## src/rtl/ternary_pkg.sv

```systemverilog
// Shared ternary types plus the branch-prediction queue entry used by the resolver.
// Trits are two-bit balanced digits: 00 is zero, 01 is +1 and 11 is -1.
package ternary_pkg;

    typedef logic [1:0] trit_t;

    localparam trit_t T_ZERO = 2'b00;
    localparam trit_t T_POS  = 2'b01;
    localparam trit_t T_NEG  = 2'b11;

    localparam int BP_DEFAULT_DEPTH = 4;
    localparam int BP_PC_TRITS      = 9;
    localparam int BP_CNT_W         = 16;

    typedef trit_t [BP_PC_TRITS-1:0] bp_pc_t;

    typedef struct packed {
        logic   taken;
        bp_pc_t fall_pc;
        bp_pc_t target_pc;
    } bp_entry_t;

    // Balanced-ternary encode; each remainder is folded into the digit set {-1, 0, +1}.
    function automatic bp_pc_t int_to_trits(input int value);
        bp_pc_t pc;
        int     v;
        int     r;
        v = value;
        for (int i = 0; i < BP_PC_TRITS; i++) begin
            r = ((v % 3) + 3) % 3;
            if (r == 1) begin
                pc[i] = T_POS;
                v     = (v - 1) / 3;
            end else if (r == 2) begin
                pc[i] = T_NEG;
                v     = (v + 1) / 3;
            end else begin
                pc[i] = T_ZERO;
                v     = v / 3;
            end
        end
        return pc;
    endfunction

    function automatic int trits_to_int(input bp_pc_t pc);
        int acc;
        acc = 0;
        for (int i = BP_PC_TRITS - 1; i >= 0; i--) begin
            if (pc[i] == T_POS) begin
                acc = acc * 3 + 1;
            end else if (pc[i] == T_NEG) begin
                acc = acc * 3 - 1;
            end else begin
                acc = acc * 3;
            end
        end
        return acc;
    endfunction

endpackage

```

## src/rtl/ternary_bp_fifo.sv

```systemverilog
// In-order queue of predicted branches awaiting resolution.
// Clear discards every entry and has priority over a push in the same cycle.
module ternary_bp_fifo
    import ternary_pkg::*;
#(
    parameter int DEPTH = BP_DEFAULT_DEPTH
) (
    input  logic                     clk,
    input  logic                     rst_n,
    input  logic                     push,
    input  bp_entry_t                push_data,
    input  logic                     pop,
    input  logic                     clear,
    output bp_entry_t                head,
    output logic                     full,
    output logic                     empty,
    output logic [$clog2(DEPTH):0]   count
);

    localparam int PTR_W = $clog2(DEPTH);
    localparam int CNT_W = PTR_W + 1;

    localparam logic [PTR_W-1:0] PTR_ONE    = {{(PTR_W-1){1'b0}}, 1'b1};
    localparam logic [CNT_W-1:0] CNT_ONE    = {{(CNT_W-1){1'b0}}, 1'b1};
    localparam logic [CNT_W-1:0] FULL_COUNT = CNT_W'(DEPTH);

    bp_entry_t        mem_q [DEPTH];
    bp_entry_t        mem_d [DEPTH];
    logic [PTR_W-1:0] wr_ptr_q, wr_ptr_d;
    logic [PTR_W-1:0] rd_ptr_q, rd_ptr_d;
    logic [CNT_W-1:0] count_q, count_d;
    logic             do_push;
    logic             do_pop;

    assign full    = (count_q == FULL_COUNT);
    assign empty   = (count_q == '0);
    assign count   = count_q;
    assign head    = mem_q[rd_ptr_q];
    assign do_push = push && !full;
    assign do_pop  = pop && !empty;

    always_comb begin
        mem_d    = mem_q;
        wr_ptr_d = wr_ptr_q;
        rd_ptr_d = rd_ptr_q;
        count_d  = count_q;
        if (clear) begin
            wr_ptr_d = '0;
            rd_ptr_d = '0;
            count_d  = '0;
        end else begin
            if (do_push) begin
                mem_d[wr_ptr_q] = push_data;
                wr_ptr_d        = wr_ptr_q + PTR_ONE;
            end
            if (do_pop) begin
                rd_ptr_d = rd_ptr_q + PTR_ONE;
            end
            if (do_push && !do_pop) begin
                count_d = count_q + CNT_ONE;
            end else if (do_pop && !do_push) begin
                count_d = count_q - CNT_ONE;
            end
        end
    end

    always_ff @(posedge clk or negedge rst_n) begin
        if (!rst_n) begin
            for (int i = 0; i < DEPTH; i++) begin
                mem_q[i] <= '0;
            end
            wr_ptr_q <= '0;
            rd_ptr_q <= '0;
            count_q  <= '0;
        end else begin
            mem_q    <= mem_d;
            wr_ptr_q <= wr_ptr_d;
            rd_ptr_q <= rd_ptr_d;
            count_q  <= count_d;
        end
    end

endmodule

```

## src/rtl/ternary_branch_resolver.sv

```systemverilog
// Resolves queued static branch predictions in program order against execute outcomes,
// producing a registered flush/redirect on mispredicts plus saturating statistics.
module ternary_branch_resolver
    import ternary_pkg::*;
#(
    parameter int DEPTH    = BP_DEFAULT_DEPTH,
    parameter int PC_TRITS = BP_PC_TRITS,
    parameter int CNT_W    = BP_CNT_W
) (
    input  logic                        clk,
    input  logic                        rst_n,
    input  logic                        pred_valid,
    output logic                        pred_ready,
    input  logic                        pred_taken,
    input  trit_t [PC_TRITS-1:0]        pred_fall_pc,
    input  trit_t [PC_TRITS-1:0]        pred_target_pc,
    input  logic                        res_valid,
    output logic                        res_ready,
    input  logic                        res_taken,
    output logic                        flush,
    output trit_t [PC_TRITS-1:0]        redirect_pc,
    output logic [$clog2(DEPTH):0]      inflight,
    output logic [CNT_W-1:0]            branch_cnt,
    output logic [CNT_W-1:0]            mispredict_cnt,
    output logic                        order_err
);

    localparam logic [CNT_W-1:0] CNT_MAX = '1;
    localparam logic [CNT_W-1:0] CNT_ONE = {{(CNT_W-1){1'b0}}, 1'b1};

    bp_entry_t push_entry;
    bp_entry_t head;
    logic      q_full;
    logic      q_empty;
    logic      pred_fire;
    logic      res_fire;
    logic      mispredict;

    logic                  flush_q, flush_d;
    trit_t [PC_TRITS-1:0]  redirect_pc_q, redirect_pc_d;
    logic [CNT_W-1:0]      branch_cnt_q, branch_cnt_d;
    logic [CNT_W-1:0]      mispredict_cnt_q, mispredict_cnt_d;
    logic                  order_err_q, order_err_d;

    assign push_entry = '{taken: pred_taken, fall_pc: pred_fall_pc, target_pc: pred_target_pc};

    assign pred_ready = !q_full && !flush_q;
    assign res_ready  = !q_empty && !flush_q;
    assign pred_fire  = pred_valid && pred_ready;
    assign res_fire   = res_valid && res_ready;
    assign mispredict = res_fire && (res_taken != head.taken);

    // Entries still queued during the flush cycle are all younger than the mispredict, so the
    // whole queue (including anything pushed alongside the mispredicting resolve) is dropped.
    ternary_bp_fifo #(
        .DEPTH (DEPTH)
    ) u_fifo (
        .clk       (clk),
        .rst_n     (rst_n),
        .push      (pred_fire),
        .push_data (push_entry),
        .pop       (res_fire),
        .clear     (flush_q),
        .head      (head),
        .full      (q_full),
        .empty     (q_empty),
        .count     (inflight)
    );

    always_comb begin
        flush_d          = mispredict;
        redirect_pc_d    = {PC_TRITS{T_ZERO}};
        branch_cnt_d     = branch_cnt_q;
        mispredict_cnt_d = mispredict_cnt_q;
        order_err_d      = order_err_q || (res_valid && q_empty);
        if (mispredict) begin
            redirect_pc_d = res_taken ? head.target_pc : head.fall_pc;
        end
        if (res_fire && (branch_cnt_q != CNT_MAX)) begin
            branch_cnt_d = branch_cnt_q + CNT_ONE;
        end
        if (mispredict && (mispredict_cnt_q != CNT_MAX)) begin
            mispredict_cnt_d = mispredict_cnt_q + CNT_ONE;
        end
    end

    always_ff @(posedge clk or negedge rst_n) begin
        if (!rst_n) begin
            flush_q          <= 1'b0;
            redirect_pc_q    <= {PC_TRITS{T_ZERO}};
            branch_cnt_q     <= '0;
            mispredict_cnt_q <= '0;
            order_err_q      <= 1'b0;
        end else begin
            flush_q          <= flush_d;
            redirect_pc_q    <= redirect_pc_d;
            branch_cnt_q     <= branch_cnt_d;
            mispredict_cnt_q <= mispredict_cnt_d;
            order_err_q      <= order_err_d;
        end
    end

    assign flush          = flush_q;
    assign redirect_pc    = redirect_pc_q;
    assign branch_cnt     = branch_cnt_q;
    assign mispredict_cnt = mispredict_cnt_q;
    assign order_err      = order_err_q;

endmodule

```

## config.mk

```make
export PLATFORM = ihp-sg13g2
export DESIGN_NAME = ternary_branch_resolver
export DESIGN_NICKNAME = d
export VERILOG_FILES = /design/src/rtl/ternary_pkg.sv /design/src/rtl/ternary_bp_fifo.sv /design/src/rtl/ternary_branch_resolver.sv
export SDC_FILE = /design/constraint.sdc
export NUM_CORES = 1
export LEC_CHECK = 0
export BUFFER_PORTS_ARGS = -buffer_cell sg13g2_buf_1
export CORE_ASPECT_RATIO = 1.25
export CORE_MARGIN = 30
export CORE_UTILIZATION = 37
export CTS_CLUSTER_DIAMETER = 120
export DETAILED_ROUTE_END_ITERATION = 16
export SLEW_MARGIN = 20
export SYNTH_ARGS = -nofsm -noshare
export SYNTH_HDL_FRONTEND = slang
export SYNTH_SLANG_ARGS = --single-unit
```

## constraint.sdc

```tcl
create_clock -name clk -period 1.85 [get_ports clk]
set_clock_uncertainty 0.1 [all_clocks]
set_input_delay 0.4625 -clock clk [delete_from_list [all_inputs] [get_ports clk]]
set_output_delay 0.4625 -clock clk [all_outputs]
set_load 0.02 [all_outputs]
```

## ihp-sg13g2_excerpts/config.mk

```make
# Some lines of ihp-sg13g2/config.mk
# A value set with ?= is a default, which the design's own settings replace.
export DONT_USE_CELLS += \
sg13g2_lgcp_1 \
sg13g2_sighold \
sg13g2_slgcp_1 \
sg13g2_dfrbp_2
export CORE_MARGIN ?= 17.5
export PLACE_DENSITY ?= 0.65
export MIN_ROUTING_LAYER    ?= Metal2
export MAX_ROUTING_LAYER    ?= Metal5
```

## ihp-sg13g2_excerpts/tech.lef

```lef
# Some lines of ihp-sg13g2/lef/sg13g2_tech.lef
LAYER Metal1
  TYPE ROUTING ;
  DIRECTION HORIZONTAL ;
  PITCH 0.42 ;
  WIDTH 0.16 ;
END Metal1
LAYER Metal2
  TYPE ROUTING ;
  DIRECTION VERTICAL ;
  PITCH 0.48 ;
  WIDTH 0.20 ;
END Metal2
LAYER Metal3
  TYPE ROUTING ;
  DIRECTION HORIZONTAL ;
  PITCH 0.42 ;
  WIDTH 0.20 ;
END Metal3
LAYER Metal4
  TYPE ROUTING ;
  DIRECTION VERTICAL ;
  PITCH 0.48 ;
  WIDTH 0.20 ;
END Metal4
LAYER Metal5
  TYPE ROUTING ;
  DIRECTION HORIZONTAL ;
  PITCH 0.42 ;
  WIDTH 0.20 ;
END Metal5
# Some lines of ihp-sg13g2/lef/sg13g2_stdcell.lef
SITE CoreSite
  CLASS CORE ;
  SIZE 0.48 BY 3.78 ;
END CoreSite
```

## ihp-sg13g2_excerpts/setRC.tcl

```tcl
# Some lines of ihp-sg13g2/setRC.tcl
# Resistance in kohm and capacitance in pF, per um of wire. Final timing uses extracted values instead.
set_layer_rc -layer Metal2 -resistance 2.53519E-03 -capacitance 1.69121E-04
set_layer_rc -layer Metal3 -resistance 1.54329E-03 -capacitance 1.82832E-04
set_layer_rc -layer Metal4 -resistance 6.31424E-04 -capacitance 1.66454E-04
set_layer_rc -layer Metal5 -resistance 6.84051E-04 -capacitance 8.57431E-05
set_wire_rc -signal -resistance 2.07259E-03 -capacitance 1.73072E-04
set_wire_rc -clock -resistance 2.48603E-03 -capacitance 1.44812E-04
```

## ihp-sg13g2_excerpts/cells.lib

```liberty
/* Excerpt of the cell library that the flow read, with its values unchanged. Cells: for some kinds
   of gate, the type with the most total area after synthesis (run 1). Some cells of the worst setup
   path after layout (run 1) are included. Some of that path's arcs have their delay table, in full.
   The other tables are samples, cut to their first index points. Everything else is left out. */
/* ihp-sg13g2/lib/sg13g2_stdcell_typ_1p20V_25C.lib */
library (sg13g2_stdcell_typ_1p20V_25C) {
  delay_model : table_lookup;
  capacitive_load_unit (1,pf);
  leakage_power_unit : "1pW";
  time_unit : "1ns";
  voltage_unit : "1V";
  nom_temperature : 25;
  nom_voltage : 1.2;
  operating_conditions (sg13g2_stdcell_typ_1p20V_25C) {
    process : 1;
    temperature : 25;
    voltage : 1.2;
  }
  power_lut_template (POWER_7x7ds1) {
    variable_1 : input_transition_time;
    variable_2 : total_output_net_capacitance;
  }
  lu_table_template (TIMING_DELAY_7x7ds1) {
    variable_1 : input_net_transition;
    variable_2 : total_output_net_capacitance;
  }
  power_lut_template (passive_POWER_7x1ds1) {
    variable_1 : input_transition_time;
  }
  cell (sg13g2_a21oi_1) {
    area : 9.072;
    cell_leakage_power : 114.477;
    pin (Y) {
      direction : "output";
      function : "!((A1*A2)+B1)";
    }
    pin (A1) {
      direction : "input";
      capacitance : 0.00301392;
      rise_capacitance : 0.00298592;
      fall_capacitance : 0.00304192;
    }
    pin (A2) {
      direction : "input";
      capacitance : 0.00304949;
      rise_capacitance : 0.00309582;
      fall_capacitance : 0.00300316;
    }
    pin (B1) {
      direction : "input";
      capacitance : 0.00287829;
      rise_capacitance : 0.0029488;
      fall_capacitance : 0.00280779;
    }
  }
  cell (sg13g2_buf_2) {
    area : 9.072;
    pin (X) {
      direction : "output";
      function : "A";
      timing () {
        related_pin : "A";
        timing_sense : positive_unate;
        timing_type : combinational;
        cell_rise (TIMING_DELAY_7x7ds1) {
          index_1 ("0.0186, 0.0966, 0.174, 0.3294, 0.6408, 1.263, 2.5074");
          index_2 ("0.001, 0.0468, 0.078, 0.1296, 0.216, 0.36, 0.6");
          values ( \
            "0.0560683, 0.126202, 0.169967, 0.241918, 0.362315, 0.562233, 0.895548", \
            "0.0935084, 0.164723, 0.20844, 0.280341, 0.400506, 0.601202, 0.934418", \
            "0.117733, 0.190429, 0.234213, 0.306203, 0.42641, 0.626761, 0.960431", \
            "0.152792, 0.229717, 0.272788, 0.344359, 0.46425, 0.664215, 0.997503", \
            "0.200937, 0.287749, 0.330368, 0.401223, 0.520785, 0.719891, 1.05289", \
            "0.26609, 0.368462, 0.411913, 0.48229, 0.601108, 0.800279, 1.13212", \
            "0.354724, 0.48041, 0.528316, 0.600564, 0.719995, 0.917843, 1.24889" \
          );
        }
      }
    }
    pin (A) {
      direction : "input";
      capacitance : 0.00261926;
      rise_capacitance : 0.002663;
      fall_capacitance : 0.00257552;
    }
  }
  cell (sg13g2_dfrbpq_1) {
    area : 48.9888;
    cell_leakage_power : 510.516;
    pin (Q) {
      direction : "output";
      function : "IQ";
      timing () {
        related_pin : "CLK";
        timing_sense : non_unate;
        timing_type : rising_edge;
        cell_rise (TIMING_DELAY_7x7ds1) {
          index_1 ("0.0186, 0.0966, 0.174, 0.3294, 0.6408, 1.263, 2.5074");
          index_2 ("0.001, 0.0234, 0.039, 0.0648, 0.108, 0.18, 0.3");
          values ( \
            "0.156312, 0.221556, 0.264872, 0.336742, 0.456284, 0.655461, 0.98727", \
            "0.193883, 0.259702, 0.303134, 0.374646, 0.494267, 0.693571, 1.02603", \
            "0.219552, 0.28525, 0.328671, 0.400172, 0.519756, 0.718981, 1.05283", \
            "0.258003, 0.323679, 0.367198, 0.438686, 0.558207, 0.75734, 1.0894", \
            "0.313349, 0.378983, 0.422406, 0.494019, 0.613563, 0.812697, 1.14462", \
            "0.389671, 0.455303, 0.498808, 0.570266, 0.689911, 0.889149, 1.22102", \
            "0.492522, 0.55849, 0.601935, 0.673454, 0.793027, 0.992345, 1.32417" \
          );
        }
      }
    }
    pin (CLK) {
      direction : "input";
      capacitance : 0.00276968;
      rise_capacitance : 0.00296935;
      fall_capacitance : 0.00253673;
      internal_power () {
        rise_power (passive_POWER_7x1ds1) {
          index_1 ("0.0186, 0.0966, 0.174");
          values ( \
            "0.0110468, 0.0106605, 0.0106869" \
          );
        }
      }
    }
    pin (D) {
      direction : "input";
      capacitance : 0.00141962;
      rise_capacitance : 0.00140953;
      fall_capacitance : 0.00142972;
    }
    pin (RESET_B) {
      direction : "input";
      capacitance : 0.00508666;
      rise_capacitance : 0.00509659;
      fall_capacitance : 0.00507838;
    }
    ff (IQ,IQN) {
      clear : "RESET_B'";
      clocked_on : "CLK";
      next_state : "D";
    }
  }
  cell (sg13g2_mux2_1) {
    area : 18.144;
    cell_leakage_power : 246.339;
    pin (X) {
      direction : "output";
      function : "(!S*A0)+(S*A1)";
      internal_power () {
        related_pin : "S";
        rise_power (POWER_7x7ds1) {
          index_1 ("0.0186, 0.0966, 0.174");
          index_2 ("0.001, 0.0234");
          values ( \
            "0.00907677, 0.00945737", \
            "0.00898543, 0.00934673", \
            "0.00895423, 0.00924473" \
          );
        }
      }
    }
    pin (A0) {
      direction : "input";
      capacitance : 0.00278055;
      rise_capacitance : 0.00282301;
      fall_capacitance : 0.00273808;
    }
    pin (A1) {
      direction : "input";
      capacitance : 0.00288461;
      rise_capacitance : 0.0029269;
      fall_capacitance : 0.00284232;
    }
    pin (S) {
      direction : "input";
      capacitance : 0.00505031;
      rise_capacitance : 0.00509659;
      fall_capacitance : 0.00500403;
    }
  }
  cell (sg13g2_nor2_1) {
    area : 7.2576;
    cell_leakage_power : 82.9235;
    pin (Y) {
      direction : "output";
      function : "!(A+B)";
    }
    pin (A) {
      direction : "input";
      capacitance : 0.00304068;
      rise_capacitance : 0.00301218;
      fall_capacitance : 0.00306918;
    }
    pin (B) {
      direction : "input";
      capacitance : 0.00291906;
      rise_capacitance : 0.00299277;
      fall_capacitance : 0.00284534;
    }
  }
  cell (sg13g2_nor2b_1) {
    area : 9.072;
    pin (Y) {
      direction : "output";
      function : "!(A+!B_N)";
      timing () {
        related_pin : "B_N";
        timing_sense : positive_unate;
        timing_type : combinational;
        cell_fall (TIMING_DELAY_7x7ds1) {
          index_1 ("0.0186, 0.0966, 0.174, 0.3294, 0.6408, 1.263, 2.5074");
          index_2 ("0.001, 0.0234, 0.039, 0.0648, 0.108, 0.18, 0.3");
          values ( \
            "0.0589287, 0.112919, 0.147915, 0.205441, 0.3015, 0.46138, 0.72774", \
            "0.0923238, 0.147495, 0.182569, 0.240117, 0.336242, 0.49602, 0.762228", \
            "0.113054, 0.169206, 0.204346, 0.261917, 0.358008, 0.517771, 0.78403", \
            "0.141796, 0.200574, 0.23575, 0.293502, 0.38953, 0.549345, 0.81555", \
            "0.180153, 0.243676, 0.279303, 0.336598, 0.432651, 0.592597, 0.858562", \
            "0.227179, 0.300972, 0.337455, 0.394904, 0.490573, 0.650177, 0.915576", \
            "0.280666, 0.371576, 0.412031, 0.471462, 0.567971, 0.728887, 0.994759" \
          );
        }
      }
    }
    pin (A) {
      direction : "input";
      capacitance : 0.00292348;
      rise_capacitance : 0.00299738;
      fall_capacitance : 0.00284958;
    }
    pin (B_N) {
      direction : "input";
      capacitance : 0.00226593;
      rise_capacitance : 0.00229613;
      fall_capacitance : 0.00223574;
    }
  }
  cell (sg13g2_xnor2_1) {
    area : 14.5152;
    cell_leakage_power : 194.767;
    pin (Y) {
      direction : "output";
      function : "!(A^B)";
    }
    pin (A) {
      direction : "input";
      capacitance : 0.00562179;
      rise_capacitance : 0.00565498;
      fall_capacitance : 0.0055886;
    }
    pin (B) {
      direction : "input";
      capacitance : 0.00508831;
      rise_capacitance : 0.00510961;
      fall_capacitance : 0.00506701;
    }
  }
}
```

# ---- Use of the excerpt's cells after synthesis (run 1)
# cell count area_um2
set synth_cells_by_type {}
lappend synth_cells_by_type {dfrbpq_1 207 10140.7}
lappend synth_cells_by_type {mux2_1 151 2739.7}
lappend synth_cells_by_type {xnor2_1 23 333.8}
lappend synth_cells_by_type {nor2_1 33 239.5}
lappend synth_cells_by_type {a21oi_1 26 235.9}
lappend synth_cells_by_type {nor2b_1 22 199.6}
lappend synth_cells_by_type {buf_2 12 108.9}
lappend synth_cells_by_type {{types not in the excerpt (31)} 160 2933.8}
lappend synth_cells_by_type {{all cells} 634 16931.9}

# ---- Cell delays on the worst setup path of the routed design (run 1)
# Loads are pin plus wire capacitance. Wire resistance can move a delay away from a plain table lookup.
dict set report layout_path_start {
  path_type {reg-to-reg}
  launch_clk_at_ns 0.2995
}
# cell arc edge_in_out input_wire_delay_ns input_transition_ns output_load_pF arc_delay_ns out_arrival_ns
set layout_arcs {}
lappend layout_arcs {dfrbpq_1 CLK->Q rise->rise 0.0000 0.0262 0.0154 0.2019 0.5014}
lappend layout_arcs {buf_2 A->X rise->rise 0.0002 0.0708 0.0511 0.1575 0.6590}
lappend layout_arcs {buf_2 A->X rise->rise 0.0008 0.1108 0.0687 0.1994 0.8592}
lappend layout_arcs {buf_2 A->X rise->rise 0.0004 0.1462 0.1034 0.2589 1.1184}
lappend layout_arcs {mux4_1 S0->X rise->fall 0.0013 0.2159 0.0094 0.3001 1.4199}
lappend layout_arcs {nor2b_1 B_N->Y fall->fall 0.0002 0.0592 0.0031 0.0814 1.5014}
lappend layout_arcs {a21oi_1 B1->Y fall->rise 0.0000 0.0331 0.0110 0.1099 1.6113}
lappend layout_arcs {nor2_1 B->Y rise->fall 0.0002 0.1150 0.0021 0.0499 1.6614}
dict set report layout_path_end {
  arrival_time_ns 1.6614
  t_required_ns 1.9276
  slack_ns 0.2662
}

==> metrics.log, run 1 <==
[metrics] Post-CTS Hold Buffers: 0
[metrics] Unique masters post-synth: 38
[metrics] Layout Cell Area excl Fill: 19,200 um2
[metrics] cell internal power dissipation: 0.0137 W
[metrics] biggest area contributors in the synthesized netlist: sg13g2_dfrbpq_1 (60%), sg13g2_mux2_1 (16%), sg13g2_mux4_1 (8.3%), sg13g2_xnor2_1 (2.0%), sg13g2_nor2_1 (1.4%)
[metrics] switching part of the total: 21.0%
[metrics] number of failing setup endpoints in the final timing report: 0
[metrics] growth of design area from synthesis to finish: 13.2%
[metrics] Die Footprint: 75,200 um2
[metrics] IO buf count: 98
[metrics] pins over their fanout limit: 0
[metrics] achievable clock frequency: 631 MHz
[metrics] proportion of netlist area held by the largest area contributor: 59.9%
[metrics] cell count after placement: 779
[metrics] number of primary I/O pins: 99
[metrics] antenna violations before repair: 0
[metrics] Detailed Place HPWL: 22.6 mm
[metrics] Most common cell on crit path: sg13g2_buf_2
[metrics] insertion delay to the later sink of the worst-skew pair: 0.30 ns
[metrics] proportion of power drawn by the clock network: 21.0%
[metrics] Finished Layout Cells: 813
[metrics] gate count of the mapped netlist: 634
[metrics] final hold violation count: 0
[metrics] number of filler cells placed in the layout: 2,594
[metrics] post-route DRC violation count: 0
[metrics] height of the die: 299 um
[metrics] post-detailed-route wirelength per cell: 36.5 um
[metrics] horizontal die dimension: 251 um
[metrics] number of max-capacitance violations reported: 0
[metrics] Initial Utilization: 37.2%
[metrics] unrepaired setup endpoints after global routing: false
[metrics] power spent charging and discharging nets: 0.00365 W
[metrics] gr usage total: 5.22%
[metrics] data arrival time of the critical path: 1.66 ns
[metrics] ratio of cells with drive above 1 in the final layout: 9.10%
[metrics] tap cell count: 0
[metrics] Worst Reg2Reg Path Length in Cells: 7
[metrics] Worst VDD drop: 10,000 uV
[metrics] sum of overflow across all layers after global routing: 0
[metrics] number of clock sinks: 207
[metrics] clock-pin slew reported for the worst setup and hold paths after clock tree synthesis: 0.03 ns
[metrics] area post-placement: 17,800 um2
[metrics] net count after synthesis: 676
[metrics] H-Tree Level Count: 2
[metrics] final max-slew violation count: 0
[metrics] ratio of routed vias to standard cells: 6.63
[metrics] number of gates given a new drive strength after cts: 0
[metrics] Static Leak: 1790 nW
[metrics] category of the worst setup path launch point: flop
[metrics] vias post-DR: 5,390
[metrics] power density of the placed cells: 906 nW/um2
[metrics] Syn. warnings: 1
[metrics] most repeated cell in the gate-level netlist after synthesis: sg13g2_dfrbpq_1
[metrics] Hold WC Path Type: flop to flop
[metrics] cell taking the most area after synthesis: sg13g2_dfrbpq_1
[metrics] CP Data Required Time: 1.93 ns
[metrics] slew at the pin closest to its max-slew limit: 0.432 ns
[metrics] maximum number of pins on one net before global-route repair: 9
[metrics] sequential power share: 54.3%
[metrics] critical path depth: 7
[metrics] standard cell core area: 45,500 um2
[metrics] critical path's slowest cell: sg13g2_mux4_1
[metrics] via count of the first global-routing pass: 6,090
[metrics] largest fanout on the critical path: 8
[metrics] category of the critical setup timing path: flop to flop
[metrics] flip-flop and latch count after synthesis: 207
[metrics] worst hold path cell count: 1
[metrics] 1st-pass router iterations: 4
[metrics] setup fix buffers added after clock tree synthesis: 0
[metrics] total length of routed wires: 29.7 mm
[metrics] maximum single-stage delay on the critical path: 0.30 ns
[metrics] gp weighted congestion: 0.508
[metrics] cell chosen for the clock root: sg13g2_buf_8
[metrics] starting DRC count in detailed routing: 174
[metrics] Clock Path Buffers: 3
[metrics] mean cell area of the mapped netlist: 26.7 um2
[metrics] count of buffer and inverter cells on the critical path: 3
[metrics] # diodes: 0
[metrics] crit-path leading delay family: buffers and inverters
[metrics] TritonCTS Buffers: 31
[metrics] CTS tree: built
[metrics] netlist area before placement: 16,900 um2
[metrics] share of the yosys chip area belonging to registers: 59.9%
[metrics] post-route clock period utilization: 85.6%
[metrics] ranking of synthesized cells by instance count: sg13g2_dfrbpq_1 (207), sg13g2_mux2_1 (151), sg13g2_mux4_1 (37), sg13g2_nor2_1 (33), sg13g2_a21oi_1 (26)
[metrics] final layout net count: 854
[metrics] global-route wire length before repair: 44.8 mm
[metrics] Gate power share: 24.6%
[metrics] Final min period: 1.58 ns
[metrics] primary flip-flop cell chosen by synthesis mapping: sg13g2_dfrbpq_1
[metrics] worst-case headroom to the max-slew limit: 82.8%
[metrics] Antenna Nets Post-Route: 0
[metrics] sum of negative setup slack: 0 ns
[metrics] result of the run: completed
[metrics] Worst setup EP type: flop
[metrics] overall power after layout: 0.0174 W
[metrics] site row count: 63
[metrics] cell-by-cell trace of the critical path: buf_2, buf_2, buf_2, mux4_1, nor2b_1, a21oi_1, nor2_1
[worst paths after layout]
| path | startpoint | end | slack [ns] |
|---|---|---|---|
| min | order_err$_DFF_PN0_ | order_err$_DFF_PN0_ | 0.18 |
| max in group asynchronous | rst_n | u_fifo.mem_q[61]$_DFFE_PN0P_ | 0.74 |
| max | u_fifo.rd_ptr_q[0]$_DFFE_PN0P_ | redirect_pc[4]$_DFF_PN0_ | 0.27 |
| min reg2reg | order_err$_DFF_PN0_ | order_err$_DFF_PN0_ | 0.18 |
| max reg2reg | u_fifo.rd_ptr_q[0]$_DFFE_PN0P_ | redirect_pc[4]$_DFF_PN0_ | 0.27 |
| min in group asynchronous | rst_n | flush$_DFF_PN0_ | 0.50 |
[final cells by class]
class | count | area (um2) | area share, %
repair buffers | 188 | 1500 | 7.83
clock buffers | 33 | 1390 | 7.24
multi-input cells | 373 | 6060 | 31.6
inverters | 11 | 72.6 | 0.379
clock inverters | 1 | 5.44 | 0.0284
flip-flops and latches | 207 | 10100 | 52.9
[per-stage QoR]
stage          hold WS, ns  utilization (%)  setup slack (ns)
3_3_place_gp         0.171             39.1             0.174
4_1_cts              0.185             42.1             0.275
6_report             0.181             42.1             0.266
5_1_grt              0.200             42.1             0.184
2_1_floorplan        0.199                -             0.359
3_5_place_dp         0.177             39.1             0.182
[worst register-to-register path: stages, from the launching register on]
cell	delay, ns
sg13g2_dfrbpq_1	0.20
sg13g2_buf_2	0.16
sg13g2_buf_2	0.20
sg13g2_buf_2	0.26
sg13g2_mux4_1	0.30
sg13g2_nor2b_1	0.08
sg13g2_a21oi_1	0.11
sg13g2_nor2_1	0.05
[cell usage in the layout, fill, tap and decap left out, types with 4 or more instances in the layout]
cell type,n
sg13g2_dfrbpq_1,207
sg13g2_buf_1,159
sg13g2_mux2_1,151
sg13g2_mux4_1,37
sg13g2_nor2_1,33
sg13g2_buf_16,28
sg13g2_a21oi_1,26
sg13g2_xnor2_1,23
sg13g2_nor2b_1,22
sg13g2_buf_2,22
sg13g2_nand4_1,13
sg13g2_inv_1,11
sg13g2_nand3_1,11
sg13g2_nand2_1,11
sg13g2_buf_8,10
sg13g2_xor2_1,5
sg13g2_nor3_2,4
sg13g2_nand2b_1,4
sg13g2_and4_1,4
sg13g2_nor4_1,4
sg13g2_and2_1,4
[power by group through the flow]
stage	Sequential, W	Clock [W]	Combinational, W
global route	0.00960	0.00385	0.00462
detailed placement	0.00951	0	0.00431
finish	0.00944	0.00366	0.00428
CTS	0.00946	0.00369	0.00433
floorplan	0.00938	0	0.00349
global placement	0.00950	0	0.00427
[kinds of logic after synthesis]
logic type / after synthesis / synth area share [%]
multiplexers: 188 / 24.5
buffers and inverters: 54 / 4.31
flip-flops: 207 / 59.9
XOR/XNOR: 28 / 2.40
AO/OA/AOI/OAI: 33 / 1.89
AND/OR/NAND/NOR: 124 / 7.01
[state kept, by name (all words and copies together) (netlist names)]
signal / flops
u_fifo.mem_q: 148
redirect_pc: 18
branch_cnt: 16
mispredict_cnt: 16
u_fifo.count: 3
u_fifo.rd_ptr_q: 2
u_fifo.wr_ptr_q: 2
flush: 1
order_err: 1
[metal layers]
metal   vias to the layer above  global-route usage (%)  routed length, um
Metal3                       21                    8.43              13300
Metal2                     2520                    12.9              16000
Metal4                        0                       0                307
Metal5                        -                       0                  0
Metal1                     2849                       -                  -
Note: power is estimated with default switching activity, not from simulation.
==> run 2, diff against run 1 <==
--- a/config.mk
+++ b/config.mk
@@ -5,6 +5,7 @@
 export SDC_FILE = /design/constraint.sdc
 export NUM_CORES = 1
 export LEC_CHECK = 0
+export ABC_AREA = 1
 export BUFFER_PORTS_ARGS = -buffer_cell sg13g2_buf_1
 export CORE_ASPECT_RATIO = 1.25
 export CORE_MARGIN = 30
==> run 2 against run 1 <==
  * Critical path type unchanged
  * Count of clock-buffer cells in the layout grew 2
  * Sequential cell count is the same
  * Hold slack gained 0.0034 ns
  * Largest cell class unchanged
  * Non-clock buffer count grew 78
  * Total power shrank 1.6%
  * Utilization grew 1.5 points
==> metrics.log, run 2 <==
[metrics] horizontal die dimension: 257 um (+2.3%)
[metrics] post-route DRC violation count: 0 (unchanged)
[metrics] 1st-pass router iterations: 4 (unchanged)
[metrics] largest fanout on the critical path: 7 (-1)
[metrics] gp weighted congestion: 0.502 (-1.0%)
[metrics] number of failing setup endpoints in the final timing report: 0 (unchanged)
[metrics] number of max-capacitance violations reported: 0 (unchanged)
[metrics] achievable clock frequency: 590 MHz (-6.6%)
[metrics] result of the run: completed
[metrics] mean cell area of the mapped netlist: 15.8 um2 (-41%)
[metrics] pins over their fanout limit: 0 (unchanged)
[metrics] destination of the worst register-to-register timing path: mispredict_cnt[3]$_DFFE_PN0P_
[metrics] sum of overflow across all layers after global routing: 0 (unchanged)
[metrics] ranking of synthesized cells by instance count: sg13g2_dfrbpq_1 (207), sg13g2_o21ai_1 (198), sg13g2_nand2_1 (173), sg13g2_inv_1 (104), sg13g2_a21oi_1 (88)
[metrics] Worst setup EP type: flop
[metrics] number of clock sinks: 207 (unchanged)
[metrics] share of the yosys chip area belonging to registers: 56.5% (-3.4 points)
[metrics] antenna violations before repair: 0 (unchanged)
[metrics] final max-slew violation count: 0 (unchanged)
[metrics] category of the critical setup timing path: flop to flop
[metrics] Syn. warnings: 1 (unchanged)
[metrics] power density of the placed cells: 811 nW/um2 (-11%)
[metrics] slew at the pin closest to its max-slew limit: 0.407 ns (-0.0247 ns)
[metrics] area post-placement: 19,600 um2 (+10%)
[metrics] Finished Layout Cells: 1,360 (+67%)
[metrics] biggest area contributors in the synthesized netlist: sg13g2_dfrbpq_1 (56%), sg13g2_o21ai_1 (10%), sg13g2_nand2_1 (7.0%), sg13g2_a21oi_1 (4.4%), sg13g2_nand3_1 (3.9%)
[metrics] Initial Utilization: 37.1% (-0.077 points)
[metrics] slack of the worst reg-to-reg path: 0.15 ns (-0.11 ns)
[metrics] most frequent standard cell in the layout excluding fill and tap cells: sg13g2_buf_1
[metrics] Final min period: 1.70 ns (+0.112 ns)
[metrics] starting DRC count in detailed routing: 305 (+75%)
[metrics] CP Data Required Time: 1.93 ns (about the same)
[metrics] Unique masters post-synth: 22 (-42%)
[metrics] most flop-heavy register: u_fifo.mem_q
[metrics] tap cell count: 0 (unchanged)
[metrics] TritonCTS Buffers: 32 (+3.2%)
[metrics] number of primary I/O pins: 99 (unchanged)
[metrics] insertion delay to the later sink of the worst-skew pair: 0.30 ns (about the same)
[metrics] netlist area before placement: 18,000 um2 (+6.1%)
[metrics] clock-pin slew reported for the worst setup and hold paths after clock tree synthesis: 0.03 ns (about the same)
[metrics] Detailed Place HPWL: 27.7 mm (+23%)
[metrics] final hold violation count: 0 (unchanged)
[metrics] standard cell core area: 48,400 um2 (+6.3%)
[metrics] H-Tree Level Count: 2 (unchanged)
[metrics] routed length on Metal4: 535 um (+74%)
[metrics] Worst Reg2Reg Path Length in Cells: 11 (+4)
[metrics] vias post-DR: 8,041 (+49%)
[metrics] ratio of routed vias to standard cells: 5.91 (-11%)
[metrics] final layout net count: 1,401 (+64%)
[metrics] proportion of netlist area held by the largest area contributor: 56.5% (-3.4 points)
[metrics] Layout Cell Area excl Fill: 21,100 um2 (+9.9%)
[metrics] # diodes: 0 (unchanged)
[metrics] flip-flop and latch count after synthesis: 207 (unchanged)
[metrics] leading cell types in the layout, fill and taps excluded: sg13g2_buf_1 (213), sg13g2_dfrbpq_1 (207), sg13g2_o21ai_1 (198)
[metrics] Worst VDD drop: 8980 uV (-11%)
[metrics] cell chosen for the clock root: sg13g2_buf_8
[metrics] global-route wire length before repair: 56.2 mm (+25%)
[metrics] Post-CTS Hold Buffers: 0 (unchanged)
[metrics] most repeated cell in the gate-level netlist after synthesis: sg13g2_dfrbpq_1
[metrics] Antenna Nets Post-Route: 0 (unchanged)
[metrics] site row count: 65 (+3.2%)
[metrics] endpoint of the worst hold path: order_err$_DFF_PN0_
[metrics] Clock Path Buffers: 3 (unchanged)
[metrics] worst hold path cell count: 1 (unchanged)
[metrics] number of filler cells placed in the layout: 2,978 (+15%)
[metrics] unrepaired setup endpoints after global routing: false
[metrics] CTS tree: built
[metrics] cell count after placement: 1,321 (+70%)
[metrics] growth of design area from synthesis to finish: 17.4%
[metrics] Die Footprint: 78,700 um2 (+4.7%)
[metrics] Static Leak: 1820 nW (+1.8%)
[metrics] cell taking the most area after synthesis: sg13g2_dfrbpq_1
[metrics] gate count of the mapped netlist: 1,138 (+79%)
[metrics] category of the worst setup path launch point: flop
[metrics] Metal2 routed wirelength after detailed routing: 19.6 mm (+23%)
[metrics] total length of routed wires: 36.0 mm (+21%)
[metrics] worst-case headroom to the max-slew limit: 83.8% (+0.98 points)
[metrics] ratio of cells with drive above 1 in the final layout: 10.2% (+1.1 points)
[metrics] gr usage total: 5.99% (+0.77 points)
[metrics] net count after synthesis: 1,180 (+75%)
[metrics] data arrival time of the critical path: 1.78 ns (+0.12 ns)
[metrics] flip-flop count of the largest register after layout: 148 (unchanged)
[metrics] Hold WC Path Type: flop to flop
[metrics] maximum number of pins on one net before global-route repair: 9 (unchanged)
[metrics] post-detailed-route wirelength per cell: 26.5 um (-27%)
[metrics] worst reg2reg startpoint: mispredict_cnt[0]$_DFFE_PN0P_
[metrics] post-route clock period utilization: 91.7% (+6.0 points)
[metrics] Metal3 routed wirelength: 15.8 mm (+19%)
[metrics] critical hold path startpoint: order_err$_DFF_PN0_
[metrics] via count of the first global-routing pass: 8,275 (+36%)
[metrics] IO buf count: 98 (unchanged)
[metrics] primary flip-flop cell chosen by synthesis mapping: sg13g2_dfrbpq_1
[metrics] height of the die: 306 um (+2.4%)
## run 2: changes by cell type in the layout (fill, tap and decap cells not counted), sizes merged, moves of 71 or more
cell    delta
inv       +93
nand2    +205
buf       +80
o21ai    +197
nand2b    +71
mux2     -151
## run 2: metrics by stage
step	total power (W)	worst slack, ns	setup TNS, ns	util [%]	hold slack [ns]
2_1_floorplan	0.0119	0.0365	0	-	0.166
3_3_place_gp	0.0132	0.0938	0	40.5	0.172
3_5_place_dp	0.0133	-0.00786	-0.0234	40.5	0.178
4_1_cts	0.0172	0.0390	0	43.5	0.187
5_1_grt	0.0180	0.00542	0	43.6	0.191
6_report	0.0171	0.154	0	43.6	0.184
## run 2: cell type report
class	count	area (um2)	share of cell area [%]
Clock buffer	35	1460	6.91
Timing Repair Buffer	266	2310	11.0
Multi-Input combinational cell	747	6590	31.3
Inverter	105	573	2.72
Sequential cell	207	10100	48.1
## run 2: worst max-delay path, cell delays in order (launching register included)
cell and delay [ns]:
sg13g2_dfrbpq_1 0.23, sg13g2_nand2_2 0.10, sg13g2_nor3_2 0.11, sg13g2_nand4_1 0.16, sg13g2_nor3_2 0.13, sg13g2_nand3_1 0.13, sg13g2_nor3_2 0.10, sg13g2_nand3_1 0.14
sg13g2_buf_2 0.14, sg13g2_buf_2 0.12, sg13g2_nand3_1 0.05, sg13g2_nand2_1 0.06
## run 2: kinds of logic after synthesis
logic type                count (synthesis)  synth area share, %
AOI/OAI and AO/OA                       288                 14.6
DFF                                     207                 56.5
buffers and inverters                   184                 6.83
and+or+nand+nor                         444                 20.9
xor gates and xnor gates                 15                 1.21
## run 2: what timing repair did
action | in CTS | in global routing
endpoints found under the hold margin | 0 | 0
pin swaps | 1 | 3
setup buffers | 1 | 3
endpoints found under the setup margin | 5 | 22
gates resized for setup | 0 | 5
## run 2: how the worst max path moves through the flow
| stage | slack, ns | from | to |
|---|---|---|---|
| after detailed placement | -0.008 | mispredict_cnt[0]$_DFFE_PN0P_ | mispredict_cnt[4]$_DFFE_PN0P_ |
| after global placement | 0.09 | mispredict_cnt[0]$_DFFE_PN0P_ | mispredict_cnt[5]$_DFFE_PN0P_ |
| after CTS | 0.04 | mispredict_cnt[0]$_DFFE_PN0P_ | mispredict_cnt[1]$_DFFE_PN0P_ |
| after floorplan | 0.04 | mispredict_cnt[0]$_DFFE_PN0P_ | mispredict_cnt[4]$_DFFE_PN0P_ |
| after global routing | 0.005 | mispredict_cnt[0]$_DFFE_PN0P_ | mispredict_cnt[1]$_DFFE_PN0P_ |
| final | 0.15 | mispredict_cnt[0]$_DFFE_PN0P_ | mispredict_cnt[3]$_DFFE_PN0P_ |
## run 2: power breakdown
group          switching (W)  internal, W
clock network        0.00130      0.00250
logic                0.00259      0.00169
registers           0.000562      0.00845
## run 2: per-layer routing
| metal | part of all wire, % | vias up | track usage, % |
|---|---|---|---|
| Metal1 | - | 4300 | - |
| Metal5 | 0 | - | 0 |
| Metal4 | 1.5 | 0 | 0 |
| Metal3 | 44 | 81 | 9.46 |
| Metal2 | 55 | 3660 | 15.0 |
==> run 3, diff against run 2 <==
--- a/config.mk
+++ b/config.mk
@@ -12,6 +12,7 @@
 export CORE_UTILIZATION = 37
 export CTS_CLUSTER_DIAMETER = 120
 export DETAILED_ROUTE_END_ITERATION = 16
+export GPL_TIMING_DRIVEN = 0
 export SLEW_MARGIN = 20
 export SYNTH_ARGS = -nofsm -noshare
 export SYNTH_HDL_FRONTEND = slang
==> run 3 against run 2 <==
  * Setup slack worse by 0.083 ns
  * Routed wire length is 26% higher
  * Fmax is 4.7% lower
  * Clock power is 3% lower
  * Via count is 12% higher
  * Sequential share of layout area is 0.61 points lower
  * Non-clock buffer count is 73 higher
  * Design area is 1.4% higher
  * Global-route usage is 1.4 points higher
  * First-iteration DRC count is 81% higher
  * Die area stayed put
  * Largest power group unchanged
==> metrics.log, run 3 (synthesis gave the netlist of run 2 again) <==
[metrics] result of the run: completed
[metrics] critical hold path startpoint: order_err$_DFF_PN0_
[metrics] cell chosen for the clock root: sg13g2_buf_8
[metrics] data arrival time of the critical path: 1.86 ns (+0.08 ns)
[metrics] vias post-DR: 9,006 (+12%)
[metrics] Multi-input gate area: 6610 um2 (+0.28%)
[metrics] Static Leak: 1790 nW (-1.3%)
[metrics] tap cell count: 0 (unchanged)
[metrics] # diodes: 0 (unchanged)
[metrics] clock-pin slew reported for the worst setup and hold paths after clock tree synthesis: 0.03 ns (about the same)
[metrics] growth of design area from synthesis to finish: 19.0%
[metrics] Detailed Place HPWL: 34.9 mm (+26%)
[metrics] Initial Utilization: 37.1% (unchanged)
[metrics] Antenna Nets Post-Route: 0 (unchanged)
[metrics] antenna violations before repair: 0 (unchanged)
[metrics] Worst setup EP type: flop
[metrics] 1st-pass router iterations: 4 (unchanged)
[metrics] Clock Path Buffers: 3 (unchanged)
[metrics] Post-Route Utilization: 44.2% (+0.62 points)
[metrics] Finished Layout Cells: 1,432 (+5.3%)
[metrics] worst hold path cell count: 1 (unchanged)
[metrics] FF+latch area: 10,200 um2 (+0.13%)
[metrics] slack of the worst reg-to-reg path: 0.07 ns (-0.08 ns)
[metrics] number of failing setup endpoints in the final timing report: 0 (unchanged)
[metrics] endpoint of the worst hold path: order_err$_DFF_PN0_
[metrics] Die Footprint: 78,700 um2 (unchanged)
[metrics] cell count after placement: 1,340 (+1.4%)
[metrics] global-route wire length before repair: 66.3 mm (+18%)
[metrics] number of filler cells placed in the layout: 2,973 (-0.17%)
[metrics] Post-CTS Hold Buffers: 0 (unchanged)
[metrics] final hold violation count: 0 (unchanged)
[metrics] total length of routed wires: 45.5 mm (+26%)
[metrics] sum of negative setup slack: 0 ns (unchanged)
[metrics] standard cell core area: 48,400 um2 (unchanged)
[metrics] gr usage total: 7.37% (+1.4 points)
[metrics] final max-slew violation count: 0 (unchanged)
[metrics] overall power after layout: 0.0177 W (+3.5%)
[metrics] CTS tree: built
[metrics] maximum number of pins on one net before global-route repair: 11 (+2)
[metrics] CP Data Required Time: 1.93 ns (about the same)
[metrics] sum of overflow across all layers after global routing: 0 (unchanged)
[metrics] post-route DRC violation count: 0 (unchanged)
[metrics] number of clock sinks: 207 (unchanged)
[metrics] ratio of cells with drive above 1 in the final layout: 9.85% (-0.37 points)
[metrics] site row count: 65 (unchanged)
[metrics] H-Tree Level Count: 2 (unchanged)
[metrics] number of primary I/O pins: 99 (unchanged)
[metrics] slew at the pin closest to its max-slew limit: 0.298 ns (-0.109 ns)
[metrics] destination of the worst register-to-register timing path: mispredict_cnt[2]$_DFFE_PN0P_
[metrics] horizontal die dimension: 257 um (unchanged)
[metrics] gp weighted congestion: 0.506 (+0.64%)
[metrics] power density of the placed cells: 828 nW/um2 (+2.1%)
[metrics] ratio of routed vias to standard cells: 6.29 (+6.4%)
[metrics] Worst VDD drop: 20,300 uV (+130%)
[metrics] Worst Reg2Reg Path Length in Cells: 20 (+9)
[metrics] post-route clock period utilization: 96.1% (+4.5 points)
[metrics] worst reg2reg startpoint: mispredict_cnt[0]$_DFFE_PN0P_
[metrics] starting DRC count in detailed routing: 553 (+81%)
[metrics] number of max-capacitance violations reported: 0 (unchanged)
[metrics] via count of the first global-routing pass: 8,811 (+6.5%)
[metrics] largest fanout on the critical path: 5 (-2)
[metrics] IO buf count: 98 (unchanged)
[metrics] category of the worst setup path launch point: flop
[metrics] most flop-heavy register: u_fifo.mem_q
[metrics] final layout net count: 1,473 (+5.1%)
[metrics] Final min period: 1.78 ns (+0.0828 ns)
[metrics] height of the die: 306 um (unchanged)
[metrics] achievable clock frequency: 562 MHz (-4.7%)
[metrics] Hold WC Path Type: flop to flop
[metrics] TritonCTS Buffers: 31 (-3.1%)
[metrics] most frequent standard cell in the layout excluding fill and tap cells: sg13g2_buf_1
[metrics] post-detailed-route wirelength per cell: 31.8 um (+20%)
[metrics] worst-case headroom to the max-slew limit: 88.1% (+4.3 points)
[metrics] leading cell types in the layout, fill and taps excluded: sg13g2_buf_1 (294), sg13g2_dfrbpq_1 (200), sg13g2_o21ai_1 (198)
[metrics] category of the critical setup timing path: flop to flop
[metrics] insertion delay to the later sink of the worst-skew pair: 0.31 ns (about the same)
[metrics] pins over their fanout limit: 0 (unchanged)
[metrics] flip-flop count of the largest register after layout: 148 (unchanged)
[run 3: cell types whose count changed in the layout (fill, tap and decap cells not counted), sizes merged]
cell and change:
buf +71, inv +1
[run 3: timing repair]
action	4_1_cts	5_1_grt
endpoints found under the hold margin	0	0
pin swaps	8	12
gates resized for setup	21	32
endpoints found under the setup margin	153	141
setup buffers	20	42
[run 3: worst max-delay path: stages (launching register included)]
cell and delay, ns:
sg13g2_dfrbpq_2 0.20, sg13g2_nand2_2 0.05, sg13g2_buf_1 0.08, sg13g2_buf_1 0.06, sg13g2_buf_1 0.06, sg13g2_buf_1 0.06
sg13g2_buf_1 0.07, sg13g2_buf_1 0.07, sg13g2_buf_1 0.07, sg13g2_buf_1 0.07, sg13g2_buf_1 0.06, sg13g2_buf_1 0.07
sg13g2_buf_1 0.07, sg13g2_buf_1 0.07, sg13g2_buf_1 0.06, sg13g2_buf_1 0.06, sg13g2_buf_1 0.07, sg13g2_buf_1 0.08
sg13g2_xnor2_1 0.09, sg13g2_nand3_1 0.09, sg13g2_nand2_1 0.05
[run 3: metrics by stage]
stage	area (um2)	setup WS (ns)	hold WS, ns
final	21400	0.0715	0.183
after floorplan	18000	0.0365	0.166
after CTS	21000	0.00996	0.183
after global placement	18700	-3.97	0.173
after global routing	21400	-0.0522	0.196
after detailed placement	19400	-0.482	0.176
[run 3: layout make-up]
class                   count  area share [%]
inverters                 105            2.69
plain buffers              78            3.02
flip-flops and latches    207            47.5
clock buffers              33            6.49
multi-input cells         747            30.9
repair buffers            261            9.35
clock inverters             1          0.0255
[run 3: layer usage]
metal / vias to the layer above / global-route usage, % / routed length, um
Metal1: 4446 / - / -
Metal2: 4257 / 18.6 / 23300
Metal3: 291 / 11.4 / 19800
Metal4: 12 / 0.245 / 2370
Metal5: - / 0 / 54
[run 3: how the worst max path moves through the flow]
| stage | start | end | slack (ns) | depth (start not counted) |
|---|---|---|---|---|
| detailed placement | res_taken | redirect_pc[11]$_DFF_PN0_ | -0.48 | 10 |
| global placement | rst_n | mispredict_cnt[3]$_DFFE_PN0P_ | -3.97 | 1 |
| global route | mispredict_cnt[0]$_DFFE_PN0P_ | mispredict_cnt[2]$_DFFE_PN0P_ | -0.05 | 20 |
| floorplan | mispredict_cnt[0]$_DFFE_PN0P_ | mispredict_cnt[4]$_DFFE_PN0P_ | 0.04 | 13 |
| finish | mispredict_cnt[0]$_DFFE_PN0P_ | mispredict_cnt[2]$_DFFE_PN0P_ | 0.07 | 20 |
| CTS | u_fifo.count[0]$_DFFE_PN0P_ | branch_cnt[5]$_DFFE_PN0P_ | 0.01 | 12 |
[run 3: report_power, final]
| part | internal (W) | switching (W) |
|---|---|---|
| registers | 0.00846 | 0.000573 |
| logic | 0.00181 | 0.00315 |
| clock network | 0.00239 | 0.00131 |
| total | 0.0127 | 0.00504 |
